==> src/rtl/key_lock_table_pkg.sv <==
// Shared types and defaults for the key lock table and its testbench.
package lock_pkg;

  localparam int KEY_W = 32;
  localparam logic [KEY_W-1:0] INVALID_KEY_DEFAULT = 32'hFFFF_FFFF;
  localparam int MAX_LOCK_KEYS_DEFAULT = 4;

  typedef logic [KEY_W-1:0] key_t;
  typedef logic [$clog2(MAX_LOCK_KEYS_DEFAULT)-1:0] slot_t;
  typedef key_t key_array_t [MAX_LOCK_KEYS_DEFAULT];

  // Outcome of evaluating one lock request against the table.
  typedef enum logic [1:0] {
    RESP_NONE = 2'd0,
    RESP_ACK  = 2'd1,
    RESP_NACK = 2'd2
  } lock_resp_e;

  // Population count over up to 32 occupancy bits.
  function automatic int count_ones(input logic [31:0] bits);
    int n;
    n = 0;
    for (int i = 0; i < 32; i++) begin
      if (bits[i]) n++;
    end
    return n;
  endfunction

endpackage

==> src/rtl/key_lock_table_lowest_set_enc.sv <==
// Priority encoder: index of the lowest set bit plus a found flag.
module lowest_set_enc #(
  parameter int W = 4,
  localparam int IW = (W > 1) ? $clog2(W) : 1
) (
  input  logic [W-1:0]  bits,
  output logic [IW-1:0] idx,
  output logic          found
);

  // Scan from the top down so the last hit left standing is the lowest index.
  always_comb begin
    idx   = '0;
    found = 1'b0;
    for (int i = W - 1; i >= 0; i--) begin
      if (bits[i]) begin
        idx   = IW'(i);
        found = 1'b1;
      end
    end
  end

endmodule

==> src/rtl/key_lock_table.sv <==
// Table of keys held locked by the update datapath, exported to the key snooper.
// Grants/refuses locks, releases on unlock or on age timeout.
module key_lock_table
  import lock_pkg::*;
#(
  parameter int   MAX_LOCK_KEYS  = MAX_LOCK_KEYS_DEFAULT,
  parameter key_t INVALID_KEY    = INVALID_KEY_DEFAULT,
  parameter int   TIMEOUT_CYCLES = 1024,
  localparam int  SW = $clog2(MAX_LOCK_KEYS),
  localparam int  CW = $clog2(MAX_LOCK_KEYS + 1),
  localparam int  AW = $clog2(TIMEOUT_CYCLES + 1)
) (
  input  logic                     clk,
  input  logic                     reset,
  input  logic                     lock_req,
  input  key_t                     lock_key,
  output logic                     lock_ack,
  output logic                     lock_nack,
  output logic [SW-1:0]            lock_slot,
  input  logic                     unlock_req,
  input  logic [SW-1:0]            unlock_slot,
  output logic                     unlock_err,
  output key_t                     locked_key [MAX_LOCK_KEYS],
  output logic [MAX_LOCK_KEYS-1:0] locked_valid,
  output logic [CW-1:0]            lock_count,
  output logic                     full,
  output logic                     timeout_err,
  output logic [SW-1:0]            timeout_slot
);

  logic [MAX_LOCK_KEYS-1:0] valid_q;
  key_t                     key_q [MAX_LOCK_KEYS];
  logic [AW-1:0]            age_q [MAX_LOCK_KEYS];

  logic [MAX_LOCK_KEYS-1:0] key_hit;
  logic [MAX_LOCK_KEYS-1:0] unlock_vec;
  logic [MAX_LOCK_KEYS-1:0] expired;
  logic                     unlock_hit;
  lock_resp_e               lock_resp;

  logic [SW-1:0] free_idx;
  logic          free_found;
  logic [SW-1:0] to_idx;
  logic          to_found;

  // Lowest free slot is where a granted key lands.
  lowest_set_enc #(.W(MAX_LOCK_KEYS)) u_free_enc (
    .bits  (~valid_q),
    .idx   (free_idx),
    .found (free_found)
  );

  // Lowest expired slot is the one reported and released this cycle.
  lowest_set_enc #(.W(MAX_LOCK_KEYS)) u_timeout_enc (
    .bits  (expired),
    .idx   (to_idx),
    .found (to_found)
  );

  // Decode requests against the table as it stands at the start of the cycle.
  always_comb begin
    key_hit    = '0;
    unlock_vec = '0;
    expired    = '0;
    for (int i = 0; i < MAX_LOCK_KEYS; i++) begin
      key_hit[i]    = valid_q[i] && (key_q[i] == lock_key);
      unlock_vec[i] = unlock_req && (unlock_slot == SW'(i));
      expired[i]    = valid_q[i] && !unlock_vec[i] &&
                      (age_q[i] >= AW'(TIMEOUT_CYCLES - 1));
    end
    unlock_hit = |(unlock_vec & valid_q);
    if (!lock_req) begin
      lock_resp = RESP_NONE;
    end else if (!free_found || (lock_key == INVALID_KEY) || (|key_hit)) begin
      lock_resp = RESP_NACK;
    end else begin
      lock_resp = RESP_ACK;
    end
  end

  // Table update and registered response pulses.
  always_ff @(posedge clk) begin
    if (reset) begin
      valid_q      <= '0;
      lock_ack     <= 1'b0;
      lock_nack    <= 1'b0;
      lock_slot    <= '0;
      unlock_err   <= 1'b0;
      timeout_err  <= 1'b0;
      timeout_slot <= '0;
      for (int i = 0; i < MAX_LOCK_KEYS; i++) begin
        key_q[i] <= INVALID_KEY;
        age_q[i] <= '0;
      end
    end else begin
      lock_ack     <= (lock_resp == RESP_ACK);
      lock_nack    <= (lock_resp == RESP_NACK);
      lock_slot    <= (lock_resp == RESP_ACK) ? free_idx : '0;
      unlock_err   <= unlock_req && !unlock_hit;
      timeout_err  <= to_found;
      timeout_slot <= to_found ? to_idx : '0;
      for (int i = 0; i < MAX_LOCK_KEYS; i++) begin
        if (valid_q[i]) begin
          if (unlock_vec[i] || (to_found && (to_idx == SW'(i)))) begin
            valid_q[i] <= 1'b0;
          end else if (age_q[i] != AW'(TIMEOUT_CYCLES)) begin
            age_q[i] <= age_q[i] + AW'(1);
          end
        end else if ((lock_resp == RESP_ACK) && (free_idx == SW'(i))) begin
          valid_q[i] <= 1'b1;
          key_q[i]   <= lock_key;
          age_q[i]   <= '0;
        end
      end
    end
  end

  // Free slots always show the sentinel so the snooper cannot match them.
  always_comb begin
    for (int i = 0; i < MAX_LOCK_KEYS; i++) begin
      locked_key[i] = valid_q[i] ? key_q[i] : INVALID_KEY;
    end
  end

  assign locked_valid = valid_q;
  assign full         = &valid_q;
  assign lock_count   = CW'(count_ones(32'(valid_q)));

endmodule

==> config.mk <==
export PLATFORM = asap7
export DESIGN_NAME = key_lock_table
export DESIGN_NICKNAME = d
export VERILOG_FILES = /design/src/rtl/key_lock_table_pkg.sv /design/src/rtl/key_lock_table_lowest_set_enc.sv /design/src/rtl/key_lock_table.sv
export SDC_FILE = /design/constraint.sdc
export NUM_CORES = 1
export LEC_CHECK = 0
export ABC_AREA = 1
export BUFFER_PORTS_ARGS = -buffer_cell BUFx3_ASAP7_75t_R
export CAP_MARGIN = 20
export CORE_MARGIN = 1.2
export CORE_UTILIZATION = 58
export CORNER = TC
export DETAILED_ROUTE_END_ITERATION = 8
export GPL_TIMING_DRIVEN = 1
export PLACE_DENSITY_LB_ADDON = 0.15
export SLEW_MARGIN = 30
export SYNTH_ARGS = -nofsm -noshare
export SYNTH_HDL_FRONTEND = slang
export SYNTH_SLANG_ARGS = --single-unit
==> constraint.sdc <==
# times in ps, capacitances in fF
create_clock -name clk -period 450 [get_ports clk]
set_input_delay 67.5 -clock clk [delete_from_list [all_inputs] [get_ports clk]]
set_output_delay 67.5 -clock clk [all_outputs]
set_load 2 [all_outputs]
==> metrics.md, run 1 <==
| Metric | Value |
|---|---|
| CP Buf/Inv Count | `0` |
| Area contributors post-synth | `DFFHQNx1, NAND2x1, AOI22x1, XOR2x2, NOR2x1` |
| Worst hold path class | `in2reg` |
| Data arrival, critical path | `485 ps` |
| Result of the run | `finished, final reports clean` |
| Setup tns final | `0 ps` |
| CTS root buf | `BUFx4` |
| Area of the core | `282.0 um^2` |
| Sw Ratio | `0.3087` |
| Fraction of synthesized cell area taken by the top area cell type | `0.3227` |
| Async set-reset flop share out of synthesis | `0` |
| Area of the mapped netlist | `166.3 um^2` |
| Fmax | `2.453 GHz` |
| Wirelength, routed | `3616 um` |
| Crit-path max FO | `11` |
| HPWL after detailed placement | `2783 um` |
| Most common library cell in the layout ignoring fill and taps | `NAND2x1` |
| Cell accounting for the most synthesized area | `DFFHQNx1` |
| Number of vias per cell after detailed routing | `7.220` |
| Yosys warns | `1` |
| Pint | `804.6 uW` |
| Cell with the largest stage delay on the worst path | `DFFHQNx1` |
| Resize count post-CTS | `0` |
| DR iter-0 viols | `229` |
| Via count of the first global-routing pass | `10,200` |
| Number of ports placed on the die boundary | `182` |
| Vertical die dimension | `19.33 um` |
| Slack of the worst reg-to-reg path | `42 ps` |
| Data required time at the worst endpoint | `527 ps` |
| Cell chain of the critical path | `NOR2x1 > AND3x1 > NAND2x1 > NOR2x1 > NAND3x1 > AOI21x1 > NAND2x1 > AND3x1 > NAND2x1 > NAND2x1 > OAI21x1` |
| Drt wl/cell | `2.379 um` |
| Actual slew at the worst max-slew pin | `168.5 ps` |
| Cells after Synth | `1,252` |
| H-tree levels | `4` |
| Power density normalized to cell area | `6304 nW/um^2` |
| Switching Power | `359.4 uW` |
| Fraction of layout cells with a size suffix above 1 | `0.3195` |
| TritonCTS Sinks | `184` |
| Critical path's top delay family | `simple AND/OR/NAND/NOR gates` |
| Dominant cell type by count on the critical path | `NAND2x1` |
| Register share of total power | `0.462` |
| DRC | `0` |
| Starting utilization of the core area | `0.5895` |
| Ant diodes | `0` |
| Final critical path time including I/O delays and setup | `407.7 ps` |
| Setup fix buffers added after clock tree synthesis | `0` |
| Final period utilization | `0.9060` |
| Top FF cell, synth | `DFFHQNx1` |
| Area of the die | `373.7 um^2` |
| IR drop worst, VDD | `2.820 mV` |
| RSZ-0062 raised after global routing | `no` |
| CP endpoint kind | `flop` |
| Nature of the critical path startpoint | `flop` |
| Largest net degree at the start of global routing | `37` |
| Cell area after placement | `178.9 um^2` |
| Detail Route Antenna Nets | `0` |
| Count of hold-fix buffers inserted at cts | `0` |
| Port bufs | `181` |
| XOR/XNOR Fraction of Synth Area | `0.1100` |
| Setup clock skew after layout | `7.404 ps` |
| Number of maximum-capacitance constraint violations | `0` |
| Critical Path Max Stage Delay | `69 ps` |
| Share of total power in combinational logic | `0.175` |
| Global-route usage over all layers | `0.1171` |
| Fin nets | `1,421` |
| Filler Cells Inserted | `1,550` |
| Power after layout | `1.164 mW` |
| Adder-Cell Fraction of Synth Area | `0` |
| Yosys reg bits | `184` |
| Total congestion overflow | `0` |
| Horizontal die dimension | `19.33 um` |
| Number of nets produced by synthesis | `1,290` |
| Main combinational cell family by area after synthesis | `simple AND/OR/NAND/NOR gates` |
| Avg Cell Area, Syn | `0.1328 um^2` |
| Number of detailed-route iterations in the first pass | `4` |
| Clock transition at the registers of the reported paths | `20 ps` |
| Basic-gate share of the synthesized area counting and, or, nand and nor cells | `0.2989` |
| Number of unique standard cell types used by synthesis | `38` |
| Area Growth Syn to Fin | `11.07%` |
| P_leak | `171.5 nW` |
| Final weighted congestion of routability-driven global placement | `0.5629` |
| Clock tree from TritonCTS | `built` |
| Number of buffers created by CTS | `17` |
| Number of vias in the routed layout | `10,980` |
| Critical path class | `reg2reg` |
| Count of pins over their slew limit | `0` |
| Commonest non-fill, non-tap cells in the layout | `NAND2x1, BUFx3, DFFHQNx1` |
| Standard-cell row count | `62` |
| Worst-Skew Late Latency | `88 ps` |
| Global-route wire length before repair | `5473 um` |
| Max_slew headroom | `0.4736` |
| Power share of the clock group | `0.363` |
| Final count of negative-setup-slack endpoints | `0` |
| Final hold violation count | `0` |
| Sequential-to-total area share from yosys stat | `0.3227` |
| Bufs on Longest Clock Path | `2` |
| Post-route standard cell area excluding fillers | `184.7 um^2` |
| Share of the synthesized area in compound gates (AO/OA/AOI/OAI) | `0.1797` |
kinds of logic (layout without fill, tap and decap cells):
family	after synthesis	in the layout
simple gates	502	502
flops	184	184
xor+xnor	114	114
compound gates	234	234
buf+inv	218	362
synthesized netlist by cell type (3+ instances only):
master / n
AND2x2: 26
AND3x1: 27
AND4x1: 10
AND5x1: 3
AO21x1: 15
AO22x1: 3
AOI21x1: 52
AOI22x1: 103
BUFx12f: 3
BUFx2: 28
BUFx3: 30
BUFx4f: 15
BUFx6f: 10
DFFHQNx1: 184
INVx1: 121
INVx2: 7
NAND2x1: 251
NAND2x2: 29
NAND3x1: 32
NOR2x1: 74
NOR3x1: 13
OA21x2: 8
OAI21x1: 49
OR2x2: 19
OR3x1: 11
XNOR2x2: 40
XOR2x2: 74
per-stage QoR:
| step | setup slack (ps) | utilization | hold WS, ps | instances |
|---|---|---|---|---|
| 2_1_floorplan | 82.47 | - | 50.17 | 1252 |
| 3_3_place_gp | 37.43 | 0.6342 | 51.22 | 1488 |
| 3_5_place_dp | 34.80 | 0.6342 | 51.55 | 1488 |
| 4_1_cts | 43.89 | 0.6548 | 4.693 | 1520 |
| 5_1_grt | 23.08 | 0.6548 | 3.012 | 1520 |
| 6_report | 42.31 | 0.6548 | 7.514 | 1520 |
path summary, 6_finish.rpt:
| kind | from | endpoint | cells after the start |
|---|---|---|---|
| worst min-delay path | unlock_req | unlock_err | 2 |
| worst max-delay path | age_q[1][0] | age_q[1][7] | 11 |
| worst min register to register | age_q[0][7] | age_q[0][7] | 1 |
| worst max register to register | age_q[1][0] | age_q[1][7] | 11 |
power by group through the flow:
stage	clock (mW)	sequential, mW	combinational, mW
2_1_floorplan	0	0.550	0.181
3_3_place_gp	0	0.555	0.203
3_5_place_dp	0	0.555	0.204
4_1_cts	0.423	0.538	0.205
5_1_grt	0.438	0.539	0.213
6_report	0.422	0.538	0.204
layer usage:
layer / track usage / routed length [um] / vias up
M1: - / - / 4274
M7: 0 / 0 / -
M3: 0.2485 / 1832 / 597
M2: 0.2642 / 1337 / 5985
M5: 0.02662 / 111 / 0
M4: 0.02740 / 335 / 119
M6: 0 / 0 / 0
state kept, by name, indices dropped and copies added (netlist names):
register / flops
locked_valid: 4
lock_slot: 2
timeout_slot: 2
age_q: 44
unlock_err: 1
lock_ack: 1
key_q: 128
timeout_err: 1
lock_nack: 1
layout make-up:
type	instances	area, um^2	share of cell area
inverter	129	5.803	0.03142
sequential	184	53.65	0.2905
timing repair buffer	201	17.93	0.09711
clock inverter	12	1.677	0.009079
tap	124	3.616	0.01958
multi-input combinational	850	97.86	0.5299
clock buffer	20	4.126	0.02234
No activity file was read; power rests on OpenSTA's default activity.
==> run 2: changes to the inputs <==
SYNTH_HIERARCHICAL = 1   (was unset)
SYNTH_MINIMUM_KEEP_SIZE = 0   (was unset)
==> metrics.md, run 2 <==
| Metric | Value |
|---|---|
| Number of vias in the routed layout | `12,170` |
| RR Endpoint | `age_q[1][10]` |
| Number of vias per cell after detailed routing | `7.263` |
| IR drop worst, VDD | `3.014 mV` |
| Yosys reg bits | `184` |
| TritonCTS Sinks | `184` |
| CTS root buf | `BUFx4` |
| Fraction of synthesized cell area taken by the top area cell type | `0.3221` |
| Cells after Synth | `1,301` |
| Power density normalized to cell area | `6300 nW/um^2` |
| Yosys warns | `34` |
| P_leak | `199.8 nW` |
| DRC | `0` |
| Area Growth Syn to Fin | `18.41%` |
| Nature of the critical path startpoint | `flop` |
| Commonest non-fill, non-tap cells in the layout | `BUFx3, NAND2x1, DFFHQNx1` |
| Number of nets produced by synthesis | `1,339` |
| Fmax | `2.084 GHz` |
| Standard-cell row count | `62` |
| Clock transition at the registers of the reported paths | `24 ps` |
| Max reg flops | `128` |
| Top FF cell, synth | `DFFHQNx1` |
| Horizontal die dimension | `19.35 um` |
| H-tree levels | `4` |
| Avg Cell Area, Syn | `0.1280 um^2` |
| Non-filler instance count after layout | `1,676` |
| Final hold violation count | `0` |
| Sequential-to-total area share from yosys stat | `0.3221` |
| Largest net degree at the start of global routing | `36` |
| Fin nets | `1,577` |
| M4 wire length | `487 um` |
| Number of ports placed on the die boundary | `182` |
| Cell accounting for the most synthesized area | `DFFHQNx1` |
| Launch instance of the worst min-delay path | `lock_key[13]` |
| Vertical die dimension | `19.35 um` |
| M2 WL | `1425 um` |
| Count of pins over their slew limit | `0` |
| Final count of negative-setup-slack endpoints | `44` |
| Data required time at the worst endpoint | `521 ps` |
| Post-route standard cell area excluding fillers | `197.3 um^2` |
| Bufs on Longest Clock Path | `2` |
| Ant diodes | `0` |
| Power after layout | `1.243 mW` |
| Fraction of layout cells with a size suffix above 1 | `0.3415` |
| Actual slew at the worst max-slew pin | `150.3 ps` |
| Hold-critical path endpoint | `key_q[3][13]` |
| Data arrival, critical path | `550 ps` |
| Port bufs | `181` |
| Clock tree from TritonCTS | `built` |
| Wirelength, routed | `3978 um` |
| DP Worst Slack | `-54.20 ps` |
| Depth of the worst register-to-register path | `22` |
| Final period utilization | `1.066` |
| Worst-Skew Late Latency | `89 ps` |
| Worst hold path class | `in2reg` |
| Critical path class | `reg2reg` |
| Global-route wire length before repair | `5991 um` |
| Result of the run | `complete, but fails checks` |
| Most repeated cell in the gate-level netlist after synthesis | `NAND2x1` |
| Slack of the worst reg-to-reg path | `-30 ps` |
| Hold Crit Depth | `3` |
| Number of unique standard cell types used by synthesis | `38` |
| Cell count after placement | `1,617` |
| Most instantiated cells after synthesis | `NAND2x1, DFFHQNx1, NOR2x1` |
| Most common library cell in the layout ignoring fill and taps | `BUFx3` |
| RSZ-0062 raised after global routing | `yes` |
| Area of the core | `282.9 um^2` |
| Crit-path max FO | `4` |
| Number of detailed-route iterations in the first pass | `4` |
| Max_slew headroom | `0.5303` |
| Total congestion overflow | `0` |
| CP endpoint kind | `flop` |
| Routed length on M3 | `1937 um` |
| Via count of the first global-routing pass | `11,140` |
| Final weighted congestion of routability-driven global placement | `0.5741` |
| Area contributors post-synth | `DFFHQNx1, NAND2x1, NOR2x1, AOI22x1, AOI21x1` |
| Area of the mapped netlist | `166.6 um^2` |
| Top reg by flops | `key_q` |
| Final Worst Setup Slack | `-29.85 ps` |
| Global-route usage over all layers | `0.1284` |
| Number of buffers created by CTS | `17` |
| Setup clock skew after layout | `8.750 ps` |
| Async set-reset flop share out of synthesis | `0` |
| Starting utilization of the core area | `0.5888` |
| Cell area after placement | `186.9 um^2` |
| Detail Route Antenna Nets | `0` |
| Drt wl/cell | `2.374 um` |
| DR iter-0 viols | `220` |
| Final critical path time including I/O delays and setup | `479.9 ps` |
| Violated checks | `negative setup slack` |
| HPWL after detailed placement | `2997 um` |
| Launch instance of the worst register-to-register path | `age_q[2][1]` |
| Number of maximum-capacitance constraint violations | `0` |
| Area of the die | `374.3 um^2` |
## run 2: changes by cell type after synthesis, sizes merged, moves of 9 or more
cell   previous run  this run
XOR2             74        36
NAND2           280       229
BUF              89        78
XNOR2            40        20
OAI21            49        60
AOI22           103        77
OR3              11        40
INV             129       120
NOR2             76       193
AOI21            52        71
AND2             26        64
## run 2: critical path, cell delays in order, from the launching register on
cell,delay [ps]
DFFHQNx1,58
NOR2x1,19
AND3x2,33
AND2x4,22
NAND2x2,10
NOR2x1,16
NAND2x1,16
NOR2x1,18
NAND2x1,14
AND2x2,25
INVx2,9
AND3x4,27
INVx2,8
NAND2x1,14
AOI21x1,14
BUFx3,22
AND3x1,15
OR3x1,29
INVx2,12
AND2x4,26
INVx4,12
OR3x1,32
OAI21x1,9
## run 2: routing by layer
metal  vias to the layer above  share of wire  GRT usage
M5                           0          0.032    0.03289
M4                         139           0.12    0.03541
M7                           -              0          0
M6                           0              0          0
M2                        6573           0.36     0.2931
M1                        4662              -          -
M3                         799           0.49     0.2628
## run 2: area by class of cell
type | count | area [um^2]
multi-input cells | 924 | 101.0
well taps | 124 | 3.616
flip-flops and latches | 184 | 53.65
clock inverters | 10 | 2.070
repair buffers | 290 | 26.05
repair inverters | 2 | 0.1895
fillers | 1505 | 85.69
clock buffers | 22 | 4.957
inverters | 120 | 5.686
## run 2: power by group
| group | switching (mW) | internal, mW |
|---|---|---|
| Sequential | 0.0293 | 0.516 |
| Combinational | 0.140 | 0.0943 |
| Clock | 0.212 | 0.251 |
## run 2: worst max path at each step
stage               slack (ps)      endpoint  cells past startpoint         from
floorplan                  -68   age_q[0][6]                     22  age_q[2][1]
global placement           -43   age_q[0][3]                     22  age_q[2][1]
detailed placement         -54   age_q[0][2]                     22  age_q[2][1]
CTS                        -24   age_q[0][3]                     21  age_q[1][1]
global route               -45   age_q[0][3]                     22  age_q[2][1]
finish                     -30  age_q[1][10]                     22  age_q[2][1]
## run 2: through the flow
stage          TNS, ps  hold slack, ps  utilization
2_1_floorplan    -2135           50.01            -
3_3_place_gp     -1561           51.05       0.6607
3_5_place_dp     -1903           51.49       0.6607
4_1_cts         -675.3           8.682       0.6941
5_1_grt          -1583           7.866       0.6972
6_report         -1019           10.60       0.6972
## run 2: repair_timing
| action | CTS | global route |
|---|---|---|
| gates resized for setup | 21 | 4 |
| endpoints found under the hold margin | 1 | 0 |
| cloned | 7 | 1 |
| setup endpoints to repair | 44 | 44 |
| setup buffers | 11 | 7 |
| pin swaps | 32 | 11 |
| hold buffers | 1 | 0 |
## run 2: logic make-up (layout without fill, tap and decap cells)
family                   after synthesis  count (layout)  share of synthesized area
adder cells (fa/ha/maj)                1               1                  0.0007877
AND/OR/NAND/NOR                      621             626                     0.3572
buffers and inverters                198             444                    0.08306
flip-flops                           184             184                     0.3221
AO/OA/AOI/OAI                        241             241                     0.1821
XOR/XNOR                              56              56                    0.05479
==> run 3: changes to the inputs <==
SKIP_LAST_GASP = 1   (was unset)
==> metrics.md, run 3 (same netlist as run 2, synthesis figures left out) <==
| Metric | Value |
|---|---|
| Data required time at the worst endpoint | `521 ps` |
| RR Endpoint | `age_q[1][10]` |
| Actual slew at the worst max-slew pin | `149.9 ps` |
| Largest net degree at the start of global routing | `36` |
| DP Worst Slack | `-54.20 ps` |
| Critical path class | `reg2reg` |
| Ant diodes | `0` |
| Hold Crit Depth | `3` |
| Area of the die | `374.3 um^2` |
| Final hold violation count | `0` |
| Cell chain of the critical path | `NOR2x1 > AND3x2 > AND2x4 > NAND2x2 > NOR2x1 > NAND2x1 > NOR2x1 > NAND2x1 > AND2x2 > INVx2 > AND3x4 > INVx2 > NAND2x1 > AOI21x1 > BUFx3 > AND3x1 > OR3x1 > INVx2 > AND2x4 > INVx4 > OR3x1 > OAI21x1` |
| Max reg flops | `128` |
| Count of pins over their slew limit | `0` |
| Area Growth Syn to Fin | `18.40%` |
| Cell with the largest stage delay on the worst path | `DFFHQNx1` |
| Hold-critical path endpoint | `key_q[0][23]` |
| Via count of the first global-routing pass | `11,140` |
| Horizontal die dimension | `19.35 um` |
| Depth of the worst register-to-register path | `22` |
| Multi-input gate area in the final layout | `101.0 um^2` |
| Port bufs | `181` |
| Launch instance of the worst min-delay path | `lock_key[23]` |
| Final Worst Setup Slack | `-29.60 ps` |
| Number of ports placed on the die boundary | `182` |
| Fin nets | `1,577` |
| Area of the core | `282.9 um^2` |
| M4 demand-to-capacity share in global routing | `0.03541` |
| Cell area after placement | `186.9 um^2` |
| Register area | `53.65 um^2` |
| Post-route standard cell area excluding fillers | `197.2 um^2` |
| Max_slew headroom | `0.5315` |
| Launch instance of the worst register-to-register path | `age_q[2][1]` |
| Setup clock skew after layout | `9.079 ps` |
| Commonest non-fill, non-tap cells in the layout | `BUFx3, NAND2x1, DFFHQNx1` |
| Final critical path time including I/O delays and setup | `479.6 ps` |
| CP endpoint kind | `flop` |
| DR iter-0 viols | `224` |
| Final weighted congestion of routability-driven global placement | `0.5741` |
| IR drop worst, VDD | `3.017 mV` |
| Data arrival, critical path | `550 ps` |
| Total congestion overflow | `0` |
| Number of maximum-capacitance constraint violations | `0` |
| Wirelength, routed | `3972 um` |
| Most utilized layer in the global route result | `M2` |
| Final count of negative-setup-slack endpoints | `44` |
| Global-route usage over all layers | `0.1284` |
| Starting utilization of the core area | `0.5888` |
| Slack of the worst reg-to-reg path | `-30 ps` |
| Vertical die dimension | `19.35 um` |
| Power density normalized to cell area | `6301 nW/um^2` |
| Result of the run | `complete, but fails checks` |
| TritonCTS Sinks | `184` |
| P_leak | `199.7 nW` |
| Fraction of layout cells with a size suffix above 1 | `0.3415` |
| Bufs on Longest Clock Path | `2` |
| Drt wl/cell | `2.370 um` |
| Clock tree from TritonCTS | `built` |
| Number of vias per cell after detailed routing | `7.252` |
| M3 Usage GRT | `0.2627` |
| Number of detailed-route iterations in the first pass | `4` |
| Detail Route Antenna Nets | `0` |
| Nature of the critical path startpoint | `flop` |
| Worst hold path class | `in2reg` |
| DRC | `0` |
| Number of buffers created by CTS | `17` |
| RSZ-0062 raised after global routing | `yes` |
| Number of vias in the routed layout | `12,160` |
| Top reg by flops | `key_q` |
| Fmax | `2.085 GHz` |
| M2 routing resource usage after global routing | `0.2932` |
| Crit-path max FO | `4` |
| Critical Path Max Stage Delay | `58 ps` |
| Violated checks | `negative setup slack` |
| Global-route wire length before repair | `5990 um` |
| Cell count after placement | `1,617` |
| CTS root buf | `BUFx4` |
| Most common library cell in the layout ignoring fill and taps | `BUFx3` |
| HPWL after detailed placement | `2997 um` |
| Clock transition at the registers of the reported paths | `21 ps` |
| Filler Cells Inserted | `1,506` |
| H-tree levels | `4` |
| Standard-cell row count | `62` |
| Non-filler instance count after layout | `1,676` |
| Final period utilization | `1.066` |
| Worst-Skew Late Latency | `89 ps` |
==> run 3: cell count changes in the layout (fill, tap and decap cells not counted) <==
| cell | previous run | this run |
|---|---|---|
| BUFx2 | 2 | 3 |
| BUFx3 | 277 | 276 |
==> run 3: power by group <==
part | leakage [nW] | switching, mW | internal [mW]
clock | 9.25 | 0.213 | 0.251
sequential | 39.7 | 0.0293 | 0.516
combinational | 151 | 0.140 | 0.0942
total | 200 | 0.382 | 0.861
==> run 3: worst max-delay path, delay by kind of cell (launching register included) <==
family | cells | cell delay, ps
flip-flops | 1 | 58
AND/OR/NAND/NOR | 15 | 314
AO/OA/AOI/OAI | 2 | 24
buffers and inverters | 5 | 63
==> run 3: how the worst max path moves through the flow <==
stage | start | endpoint | slack, ps | depth (start not counted)
floorplan | age_q[2][1] | age_q[0][6] | -68 | 22
global placement | age_q[2][1] | age_q[0][3] | -43 | 22
detailed placement | age_q[2][1] | age_q[0][2] | -54 | 22
CTS | age_q[1][1] | age_q[0][3] | -24 | 21
global route | age_q[2][1] | age_q[0][3] | -45 | 22
finish | age_q[2][1] | age_q[1][10] | -30 | 22
==> run 3: routing by layer <==
layer / up-vias / wire length, um
M1: 4659 / -
M2: 6575 / 1417
M3: 790 / 1927
M4: 131 / 492
M5: 0 / 136
M6: 0 / 0
M7: - / 0
==> run 3: layout make-up <==
class,count,area share
clock inverters,10,0.01050
inverters,120,0.02883
clock buffers,22,0.02513
multi-input cells,924,0.5122
well taps,124,0.01833
repair inverters,2,0.0009610
repair buffers,290,0.1320
flip-flops and latches,184,0.2720
==> run 3: through the flow <==
step	util	hold slack (ps)	power [mW]	TNS [ps]
2_1_floorplan	-	50.01	0.7544	-2135
3_3_place_gp	0.6607	51.05	0.7895	-1561
3_5_place_dp	0.6607	51.49	0.7915	-1903
4_1_cts	0.6941	8.682	1.241	-677.0
5_1_grt	0.6971	7.866	1.266	-1595
6_report	0.6971	10.51	1.243	-992.6
==> run 3: what timing repair did <==
item	in CTS	in global routing
hold buffers	1	0
setup buffers	11	7
hold endpoints to repair	1	0
pin swaps	30	11
resized for setup	21	3
gates cloned	7	1
endpoints found under the setup margin	44	44
